==> src/rtl/fios_word_scheduler.sv <==
// Purpose : sequences the word-serial FIOS Montgomery datapath over all (i,j) word products.
// Latency : first issue one cycle after start; busy for WORD_COUNT^2 + DRAIN + 1 cycles unheld.
// Backpr. : hold_i freezes all progress (no issue, delay lines disabled); abort_i returns to idle.
//
// Ports:
//   clock_i, reset_i       - clock (posedge) and asynchronous active-high reset
//   start_i                - start a multiplication (accepted in IDLE only)
//   hold_i                 - stall; freezes state and counters
//   abort_i                - synchronous return to IDLE, highest priority
//   busy_o                 - high in RUN, DRAIN and DONE
//   issue_o                - a word product (i_idx_o, j_idx_o) is issued this cycle
//   dly_en_o               - shared enable for the datapath delay lines
//   i_idx_o, j_idx_o       - registered outer/inner word indices
//   first_j_o, last_j_o    - issue qualifiers for j==0 and j==WORD_COUNT-1
//   done_o                 - one-cycle completion pulse
module fios_word_scheduler #(
    parameter int WORD_COUNT = 8,
    parameter int DRAIN      = 4,
    localparam int IDX_W     = $clog2(WORD_COUNT)
) (
    input  logic             clock_i,
    input  logic             reset_i,
    input  logic             start_i,
    input  logic             hold_i,
    input  logic             abort_i,
    output logic             busy_o,
    output logic             issue_o,
    output logic             dly_en_o,
    output logic [IDX_W-1:0] i_idx_o,
    output logic [IDX_W-1:0] j_idx_o,
    output logic             first_j_o,
    output logic             last_j_o,
    output logic             done_o
);

    // Wide enough to hold DRAIN-1 and never zero width, even for DRAIN == 0.
    localparam int DCW = $clog2(DRAIN + 2);

    localparam logic [IDX_W-1:0] LAST_IDX = IDX_W'(WORD_COUNT - 1);

    typedef enum logic [1:0] {
        S_IDLE  = 2'd0,
        S_RUN   = 2'd1,
        S_DRAIN = 2'd2,
        S_DONE  = 2'd3
    } state_t;

    state_t           state_q;
    logic [IDX_W-1:0] i_q;
    logic [IDX_W-1:0] j_q;
    logic [DCW-1:0]   drain_q;

    always_ff @(posedge clock_i or posedge reset_i) begin
        if (reset_i) begin
            state_q <= S_IDLE;
            i_q     <= '0;
            j_q     <= '0;
            drain_q <= '0;
        end else if (abort_i) begin
            // Abort wins over hold and start in every state, and never pulses done.
            state_q <= S_IDLE;
            i_q     <= '0;
            j_q     <= '0;
            drain_q <= '0;
        end else begin
            case (state_q)
                S_IDLE: begin
                    if (start_i) begin
                        state_q <= S_RUN;
                        i_q     <= '0;
                        j_q     <= '0;
                    end
                end
                S_RUN: begin
                    if (!hold_i) begin
                        if (j_q == LAST_IDX) begin
                            j_q <= '0;
                            if (i_q == LAST_IDX) begin
                                // Last product issued this cycle: indices park at 0.
                                i_q <= '0;
                                if (DRAIN > 0) begin
                                    state_q <= S_DRAIN;
                                    drain_q <= DCW'(DRAIN - 1);
                                end else begin
                                    state_q <= S_DONE;
                                end
                            end else begin
                                i_q <= i_q + IDX_W'(1);
                            end
                        end else begin
                            j_q <= j_q + IDX_W'(1);
                        end
                    end
                end
                S_DRAIN: begin
                    if (!hold_i) begin
                        if (drain_q == '0) begin
                            state_q <= S_DONE;
                        end else begin
                            drain_q <= drain_q - DCW'(1);
                        end
                    end
                end
                S_DONE: begin
                    // Hold is ignored here; start seen in this cycle is dropped.
                    state_q <= S_IDLE;
                end
                default: begin
                    state_q <= S_IDLE;
                end
            endcase
        end
    end

    // Combinational decode so that reset forces every output low immediately.
    always_comb begin
        busy_o   = 1'b0;
        issue_o  = 1'b0;
        dly_en_o = 1'b0;
        done_o   = 1'b0;
        case (state_q)
            S_RUN: begin
                busy_o   = 1'b1;
                issue_o  = !hold_i;
                dly_en_o = !hold_i;
            end
            S_DRAIN: begin
                busy_o   = 1'b1;
                dly_en_o = !hold_i;
            end
            S_DONE: begin
                busy_o = 1'b1;
                done_o = 1'b1;
            end
            default: begin
                busy_o = 1'b0;
            end
        endcase
    end

    assign i_idx_o   = i_q;
    assign j_idx_o   = j_q;
    assign first_j_o = issue_o && (j_q == '0);
    assign last_j_o  = issue_o && (j_q == LAST_IDX);

endmodule

==> config.mk <==
export PLATFORM = asap7
export DESIGN_NAME = fios_word_scheduler
export DESIGN_NICKNAME = d
export VERILOG_FILES = /design/src/rtl/fios_word_scheduler.sv
export SDC_FILE = /design/constraint.sdc
export NUM_CORES = 1
export LEC_CHECK = 0
export BUFFER_PORTS_ARGS = -buffer_cell BUFx4_ASAP7_75t_R
export CAP_MARGIN = 20
export CORE_AREA = 1 1 5.8 6
export CORNER = WC
export CTS_CLUSTER_DIAMETER = 30
export CTS_CLUSTER_SIZE = 24
export DETAILED_ROUTE_END_ITERATION = 6
export DIE_AREA = 0 0 6.8 7
export PLACE_DENSITY = 0.82
export SYNTH_ARGS = -nofsm -noshare
export SYNTH_HDL_FRONTEND = slang
export SYNTH_SLANG_ARGS = --single-unit
==> constraint.sdc <==
# times in ps, capacitances in fF
create_clock -name clock_i -period 1240 [get_ports clock_i]
set_clock_uncertainty 15 [all_clocks]
set_input_delay 124 -clock clock_i [delete_from_list [all_inputs] [get_ports clock_i]]
set_output_delay 124 -clock clock_i [all_outputs]
set_load 5 [all_outputs]
Word-level counts from Yosys, hierarchy flattened. Cells that the tools add are included.

Flip-flop bits (word level): 11. Input bits: 5. Output and inout bits: 12. Word-level logic and storage cells: 62.

Add/subtract/negate cells: 3. Equality and inequality tests: 12. Muxes and demuxes: 29. Reduce and logical (&&, ||, !) cells: 14.

Operator list (number): 3-bit 2-to-1 mux (14); 3-bit != test (second input constant) (7); 3-bit one-hot mux with 2 select lines (3); 2-bit 2-to-1 mux (7); 6-bit AND reduction (2); 2-bit one-hot mux with 4 select lines (1); 3-bit by 1-bit adder with 3-bit output (second input constant) (2); 3-bit == test (second input constant) (2); 3-bit zero test (2); 3-bit nonzero test (2); 2-bit == test (second input constant) (2); 1-bit 2-to-1 mux (4); 4-bit AND reduction (1); 3-bit AND reduction (1); 3-bit OR reduction (1); 3-bit by 1-bit subtractor with 3-bit output (second input constant) (1); 2-bit by 1-bit == test with 1-bit output (second input constant) (1); 1-bit logical AND (2); 2-bit zero test (1); 2-bit OR reduction (1); 1-bit zero test (1).

Depth between registers and ports, before layout. Gate-level depths: netlist (run 1).

Depth after elaboration: 6. Depth in mapped cells: 6. Mapped depth without buffers: 5.

Worst setup path after synthesis (run 1). OpenSTA, ideal clock, no wires.

Kind: reg2out. From: register state_q[0]. To: output port first_j_o. Arrival time: 318.5 ps. Data required time: 1101.0 ps. Setup slack: 782.5 ps. Cell stages (with the launch flop): 6. Path buffers: 1. Cells stage by stage: DFFASRHQNx1 BUFx6f INVx2 NAND2x1 NOR2x1 AND4x1.

Cells in the longest elaborated chain, start to end: 3.

Ends and longest elaborated chain: start: declaration (RTL line 48) `state_t state_q;`; start signal: assignment (RTL line 55) `state_q <= S_IDLE;`; start signal: assignment (RTL line 61) `state_q <= S_IDLE;`; start signal: assignment (RTL line 69) `state_q <= S_RUN;`; 2-bit by 1-bit == test with 1-bit output (RTL line 121) `case (state_q)`; 1-bit 2-to-1 mux (RTL line 121); net issue_o (RTL line 27) `output logic issue_o,`; 1-bit logical AND (RTL line 143) `assign first_j_o = issue_o && (j_q == '0);`; end: declaration (RTL line 31) `output logic first_j_o,`.

The timed path passes the listed nets, and every way through them passes these cells.

Worst setup path in the final report (run 1).
From: register state_q[0]. To: output port first_j_o.

Cells in the longest elaborated chain, start to end: 3.

Ends and longest elaborated chain (RTL line): 2-bit by 1-bit == test with 1-bit output (121); 1-bit 2-to-1 mux (121); 1-bit logical AND (143).

No other way between the ends.

==> impl_metrics.toml, run 1 <==
[floorplan]
die_y_um = 7
die_w_um = 6.80
io_pins = 17
rows = 18
core-area_um2 = 23.1
initial_core_util_pct = 47.8
die_area_um2 = 47.6

[detailed_routing]
detailroute.via_count = 832
routed_length_per_placed_instance_um = 1.34
drc_violations = 0
ant_nets = 0
drt_iter0_drc = 11
wirelength_um = 199
wl_m4_um = 17
m2_length_um = 76
number_of_search_and_repair_iterations_in_the_first_detailed_routing_pass = 2
wl_m3_um = 96
detail_route.vias_per_cell = 5.58

[placement]
post-place-ws_ps = 755
hpwl_um = 162
postPlaceCellArea_um2 = 13.7
port_buffers = 16
gp_routability_congestion = 0.487

[synthesis]
syn_area_um2 = 11.0
synth.yosys.warnings = 1
synth_seq_cells = 11
post-synth-top-area-cell = "DFFASRHQNx1_ASAP7_75t_R"
avg_cell_area_syn_um2 = 0.128
synth.distinct_cells = 25
synthDominantCellAreaShare_pct = 37.8
ys_seq_area_share_pct = 37.8
syn_inst = 86
ys_top_cells_by_count = "DFFASRHQNx1_ASAP7_75t_R (11), INVx1_ASAP7_75t_R (11), OR3x1_ASAP7_75t_R (8)"
ys.flop_type = "DFFASRHQNx1_ASAP7_75t_R"
synth_top_cells_by_area = "DFFASRHQNx1_ASAP7_75t_R (38%), OR3x1_ASAP7_75t_R (6.3%), NAND2x1_ASAP7_75t_R (5.5%)"
synthArstFlopShare_pct = 100

[timing]
finalWorstSetupSlack_ps = 682
final-hold-violation-count = 0
timing.slew.headroom_pct = 56.0
finalHoldWorstSlack_ps = 67.5
finalWorstPathRequiredPeriod_ps = 558
finalSetupViolations = 0
tightestPinTransition_ps = 141
timing_max_transition_violations_final = 0
rsz0062_at_grt = "false"
fin_setup_tns_ps = 0
fin_crit_sh_pct = 45.0
max_freq_ghz = 1.79

[run_status]
status = "complete, no violations"

[clock_network]
cts-buffers-inserted = 3
number_of_setup_buffers_added_after_cts = 0
cts-root-buf = "BUFx2_ASAP7_75t_R"
postCtsResizedCells = 0
numClockSinks = 11
cts_max_path_buffers = 2
cts_tree = "built"
ctsHtreeMaxLevel = 1
worst_skew_pair.late_latency_ps = 59
postCtsHoldBufs = 0
worst_setup_hold_path_clk_slew_ps = 33

[power_and_ir_drop]
p_leak_nw = 164
seq_power_share_pct = 28.4
power.net_switching_mw = 0.0225
report.power.total_mw = 0.0475
intPower_mw = 0.0248
irDropWorstVdd_mv = 1.38
power.clock.fraction_pct = 11.1
power.share.combinational_pct = 60.5
netSwitchingFraction_pct = 47.4
power_per_unit_of_standard_cell_area_nw_per_um2 = 3390

[worst_setup_path]
timing.reg2reg.worst_path_depth = 5
regToRegEndpoint = "drain_q[0]$_DFFE_PP0P_"
cp-startpoint = "state_q[0]$_DFFE_PP0P_"
path_class = "reg2out"
cp.required_ps = 1101
reg2reg_from = "state_q[0]$_DFFE_PP0P_"
timing.reg2reg.setup_slack_ps = 784
worst_setup_path_end_kind = "primary output"
cp-start-kind = "flip-flop"
crit_end = "first_j_o"
critPathArrivalTime_ps = 419
critPathMaxFanout = 9

[global_route]
grt_pass1_wl_um = 345
global_route.usage.total_pct = 5.79
grt_start_max_net_pins = 12
globalRouteOverflowTotal = 0
first_global_vias = 790

[final_layout]
sequential_cell_area_um2 = 4.17
final_design_area_no_fill_um2 = 14.0
antenna_cells_inserted = 0
fraction_of_final_layout_cells_sized_beyond_drive_strength_1_pct = 33.6
multiInputGateArea_um2 = 5.79
nets = 119
fill_cells = 129
area.growth.synth_to_final_pct = 26.9

[run]
maxCapViolations = 0

[hold_path]
worstHoldPathType = "reg2reg"
==> area by class of cell <==
type	count	share of cell area, %
clock buffers	4	2.08
inverters	13	4.27
multi-input cells	58	41.3
repair buffers	16	11.7
flip-flops and latches	11	29.8
tie cells	11	3.43
well taps	36	7.49
==> layout by cell type (no fill, tap or decap), drive strengths merged <==
cell,netlist,routed
OAI21,5,5
OA21,6,6
NAND2,8,8
OA211,1,1
NOR2,5,5
AOI22,1,1
XOR2,1,1
AO21,5,5
DFFASRHQN,11,11
BUF,3,20
AND2,1,1
OR4,3,3
TIEHI,1,11
OR3,9,9
AOI21,3,3
AND4,3,3
AND3,5,5
INV,13,13
OR2,2,2
==> sequential cells by signal, summed over array words and instances, names as in the netlist <==
signal,flops
state_q,2
drain_q,3
j_idx_o,3
i_idx_o,3
==> cell families (layout without fill, tap and decap cells) <==
| group | after synthesis | in the layout | share of synthesized area, % |
|---|---|---|---|
| simple gates | 36 | 36 | 30.6 |
| buf+inv | 16 | 33 | 9.38 |
| flops | 11 | 11 | 37.8 |
| xor+xnor | 1 | 1 | 1.45 |
| other cells | 1 | 11 | 0.396 |
| compound gates | 21 | 21 | 20.3 |
==> worst min-delay path by stage <==
stage / from / end / slack, ps / cells past startpoint
floorplan: drain_q[2]$_DFFE_PP0P_ / drain_q[2]$_DFFE_PP0P_ / 62 / 1
global placement: drain_q[2]$_DFFE_PP0P_ / drain_q[2]$_DFFE_PP0P_ / 65 / 1
detailed placement: drain_q[2]$_DFFE_PP0P_ / drain_q[2]$_DFFE_PP0P_ / 68 / 1
CTS: drain_q[2]$_DFFE_PP0P_ / drain_q[2]$_DFFE_PP0P_ / 68 / 1
global route: drain_q[2]$_DFFE_PP0P_ / drain_q[2]$_DFFE_PP0P_ / 72 / 1
finish: drain_q[2]$_DFFE_PP0P_ / drain_q[2]$_DFFE_PP0P_ / 67 / 1
==> metrics by stage <==
step / cells / util [%]
floorplan: 96 / -
global placement: 145 / 59.4
detailed placement: 145 / 59.4
CTS: 149 / 60.7
global route: 149 / 60.7
finish: 149 / 60.7
==> power by group through the flow <==
stage	registers (mW)	logic (mW)	clock network (mW)
after floorplan	0.0112	0.0274	0
after CTS	0.0135	0.0288	0.00538
after global placement	0.0135	0.0284	0
after detailed placement	0.0137	0.0287	0
after global routing	0.0138	0.0300	0.00570
final	0.0135	0.0287	0.00528
==> critical path, cell delays in order (launching register included) <==
cell and delay [ps]:
DFFASRHQNx1_ASAP7_75t_R 143, INVx2_ASAP7_75t_R 49, NAND2x1_ASAP7_75t_R 55, NOR2x1_ASAP7_75t_R 33
AND4x1_ASAP7_75t_R 32, BUFx4_ASAP7_75t_R 46
==> per-layer routing <==
metal	GRT usage [%]	vias to the layer above	part of all wire [%]
M1	-	332	-
M2	12.7	451	38
M3	10.9	38	48
M4	2.13	11	8.5
M5	2.84	0	4.5
M6	0	0	0
M7	0	-	0
Note: power is estimated with default switching activity, not from simulation.
==> run 2: changes to the inputs <==
Settings changed: ABC_AREA set to 1, CORE_AREA 1 1 5.8 6 to 1 1 6.2 6.4, DIE_AREA 0 0 6.8 7 to 0 0 7.2 7.4, PLACE_DENSITY 0.82 to 0.81.
Clock period 1240 ps to 540 ps, I/O delays scaled along.
==> run 2 against run 1 <==
  * Via count grew 6.7%
  * Non-clock buffer count unchanged
  * Critical path depth stayed put
  * Synthesized area grew 17%
  * Highest routed layer unchanged
==> impl_metrics.toml, run 2 <==
[final_layout]
post-route-util_pct = 60.1
multiInputGateArea_um2 = 7.16
antenna_cells_inserted = 0
fill_cells = 154
area.growth.synth_to_final_pct = 22.9
layout.cells.most_common = "OAI21x1_ASAP7_75t_R"
sequential_cell_area_um2 = 4.17
most-common-layout-cells = "OAI21x1_ASAP7_75t_R (17), BUFx4_ASAP7_75t_R (16), INVx1_ASAP7_75t_R (15)"
final_design_area_no_fill_um2 = 15.8
nets = 135
fraction_of_final_layout_cells_sized_beyond_drive_strength_1_pct = 27.9

[floorplan]
die_w_um = 7.20
rows = 19
die_y_um = 7.40
io_pins = 17
initial_core_util_pct = 48.9
core-area_um2 = 26.3
die_area_um2 = 53.3

[timing]
final-hold-violation-count = 0
finalSetupViolations = 0
rsz0062_at_grt = "false"
timing.slew.headroom_pct = 51.8
tightestPinTransition_ps = 154
max_freq_ghz = 2.06
fin_setup_tns_ps = 0
finalWorstPathRequiredPeriod_ps = 486
fin_crit_sh_pct = 90.0
timing_max_transition_violations_final = 0

[synthesis]
synth_top_cells_by_area = "DFFASRHQNx1_ASAP7_75t_R (32%), OAI21x1_ASAP7_75t_R (15%), NAND2x1_ASAP7_75t_R (9.5%)"
syn_area_um2 = 12.9
synth_seq_cells = 11
synthArstFlopShare_pct = 100
syn_inst = 101
synth.yosys.warnings = 1
avg_cell_area_syn_um2 = 0.127
ys_seq_area_share_pct = 32.4
synthDominantCellAreaShare_pct = 32.4
synthMostInstantiatedCell = "OAI21x1_ASAP7_75t_R"
ys.flop_type = "DFFASRHQNx1_ASAP7_75t_R"
synth.distinct_cells = 20
post-synth-top-area-cell = "DFFASRHQNx1_ASAP7_75t_R"
ys_top_cells_by_count = "OAI21x1_ASAP7_75t_R (17), INVx1_ASAP7_75t_R (15), NAND2x1_ASAP7_75t_R (14)"

[detailed_routing]
drc_violations = 0
drt_iter0_drc = 4
detail_route.vias_per_cell = 5.32
number_of_search_and_repair_iterations_in_the_first_detailed_routing_pass = 2
routed_length_per_placed_instance_um = 1.25
ant_nets = 0
wirelength_um = 209
detailroute.via_count = 888

[worst_setup_path]
cp.required_ps = 471
cp-start-kind = "flip-flop"
critical-path-max-stage-delay_ps = 145
critPathArrivalTime_ps = 417
critPathMaxFanout = 7
slowest_stage_cell_on_the_critical_path = "DFFASRHQNx1_ASAP7_75t_R"
worst_setup_path_end_kind = "primary output"
path_class = "reg2out"
cell_chain_critical_path = "INVx2 -> NAND2x1 -> NOR2x1 -> AO21x1 -> BUFx4"
bufs_and_invs_on_worst_path = 2
path_delay_family = "flip-flops"

[power_and_ir_drop]
power.share.combinational_pct = 63.6
p_leak_nw = 174
intPower_mw = 0.0605
seq_power_share_pct = 26.6
power_per_unit_of_standard_cell_area_nw_per_um2 = 7930
power.net_switching_mw = 0.0648
irDropWorstVdd_mv = 4.45
power.clock.fraction_pct = 9.8
netSwitchingFraction_pct = 51.7

[clock_network]
number_of_setup_buffers_added_after_cts = 0
numClockSinks = 11
worst_setup_hold_path_clk_slew_ps = 35
cts-buffers-inserted = 3
cts-root-buf = "BUFx2_ASAP7_75t_R"
cts_max_path_buffers = 2
postCtsResizedCells = 0
worst_skew_pair.late_latency_ps = 60
ctsHtreeMaxLevel = 1
cts_tree = "built"
postCtsHoldBufs = 0

[run]
maxCapViolations = 0

[global_route]
first_global_vias = 928
global_route.usage.total_pct = 5.60
grt_pass1_wl_um = 384
globalRouteOverflowTotal = 0
grt_start_max_net_pins = 12

[placement]
port_buffers = 16
postPlaceCellArea_um2 = 15.5
hpwl_um = 177
gp_routability_congestion = 0.494

[run_status]
status = "complete, no violations"

[hold_path]
worstHoldPathType = "in2async"
## run 2: metrics by stage
step	power (mW)	std cells	hold slack, ps	setup WS, ps
after detailed placement	0.114	163	89.2	124
after global routing	0.131	167	23.7	33.4
after floorplan	0.102	111	46.6	151
after CTS	0.127	167	23.1	51.1
final	0.125	167	22.8	53.8
after global placement	0.113	163	87.6	126
## run 2: path summary, 6_finish.rpt
path	start	endpoint	slack [ps]	cells past startpoint
setup / recovery	state_q[0]$_DFFE_PP0P_	dly_en_o	54	5
hold / removal	reset_i	i_idx_o[2]$_DFFE_PP0P_	23	2
setup reg to reg	state_q[0]$_DFFE_PP0P_	i_idx_o[2]$_DFFE_PP0P_	127	5
hold reg to reg	drain_q[2]$_DFFE_PP0P_	drain_q[2]$_DFFE_PP0P_	88	3
max in group asynchronous	reset_i	j_idx_o[1]$_DFFE_PP0P_	450	2
min in group clock_i	abort_i	drain_q[1]$_DFFE_PP0P_	37	3
## run 2: layout make-up
| cell class | instances | share of cell area (%) |
|---|---|---|
| multi-input cells | 68 | 45.3 |
| flip-flops and latches | 11 | 26.4 |
| repair buffers | 16 | 10.3 |
| well taps | 38 | 7.00 |
| inverters | 19 | 6.18 |
| tie cells | 11 | 3.04 |
| clock buffers | 4 | 1.84 |
## run 2: power groups by stage
stage | clock network, mW | logic, mW | registers (mW)
after floorplan | 0 | 0.0707 | 0.0312
after global placement | 0 | 0.0793 | 0.0336
after detailed placement | 0 | 0.0803 | 0.0338
after CTS | 0.0127 | 0.0806 | 0.0334
after global routing | 0.0132 | 0.0840 | 0.0340
final | 0.0123 | 0.0798 | 0.0333
## run 2: worst reg2reg max path, stage delays in order, from the launching register on
cell,delay (ps)
DFFASRHQNx1_ASAP7_75t_R,147
NAND2x2_ASAP7_75t_R,51
NOR2x2_ASAP7_75t_R,31
AOI21x1_ASAP7_75t_R,61
NAND2x2_ASAP7_75t_R,49
OAI21x1_ASAP7_75t_R,29
## run 2: cells by family after synthesis
kind of cell / share of synthesized area (%)
buffers and inverters: 11.7
AOI/OAI and AO/OA: 24.3
other: 0.340
DFF: 32.4
xor gates and xnor gates: 2.49
and+or+nand+nor: 28.8
## run 2: per-layer routing
layer,part of all wire [%],vias to the layer above,wire length (µm),global-route usage (%)
M7,0,-,0,0
M6,0,0,0,0
M1,-,361,-,-
M2,38,477,80,11.8
M5,3.8,0,8,1.68
M4,8.6,10,18,2.39
M3,49,40,102,11.5
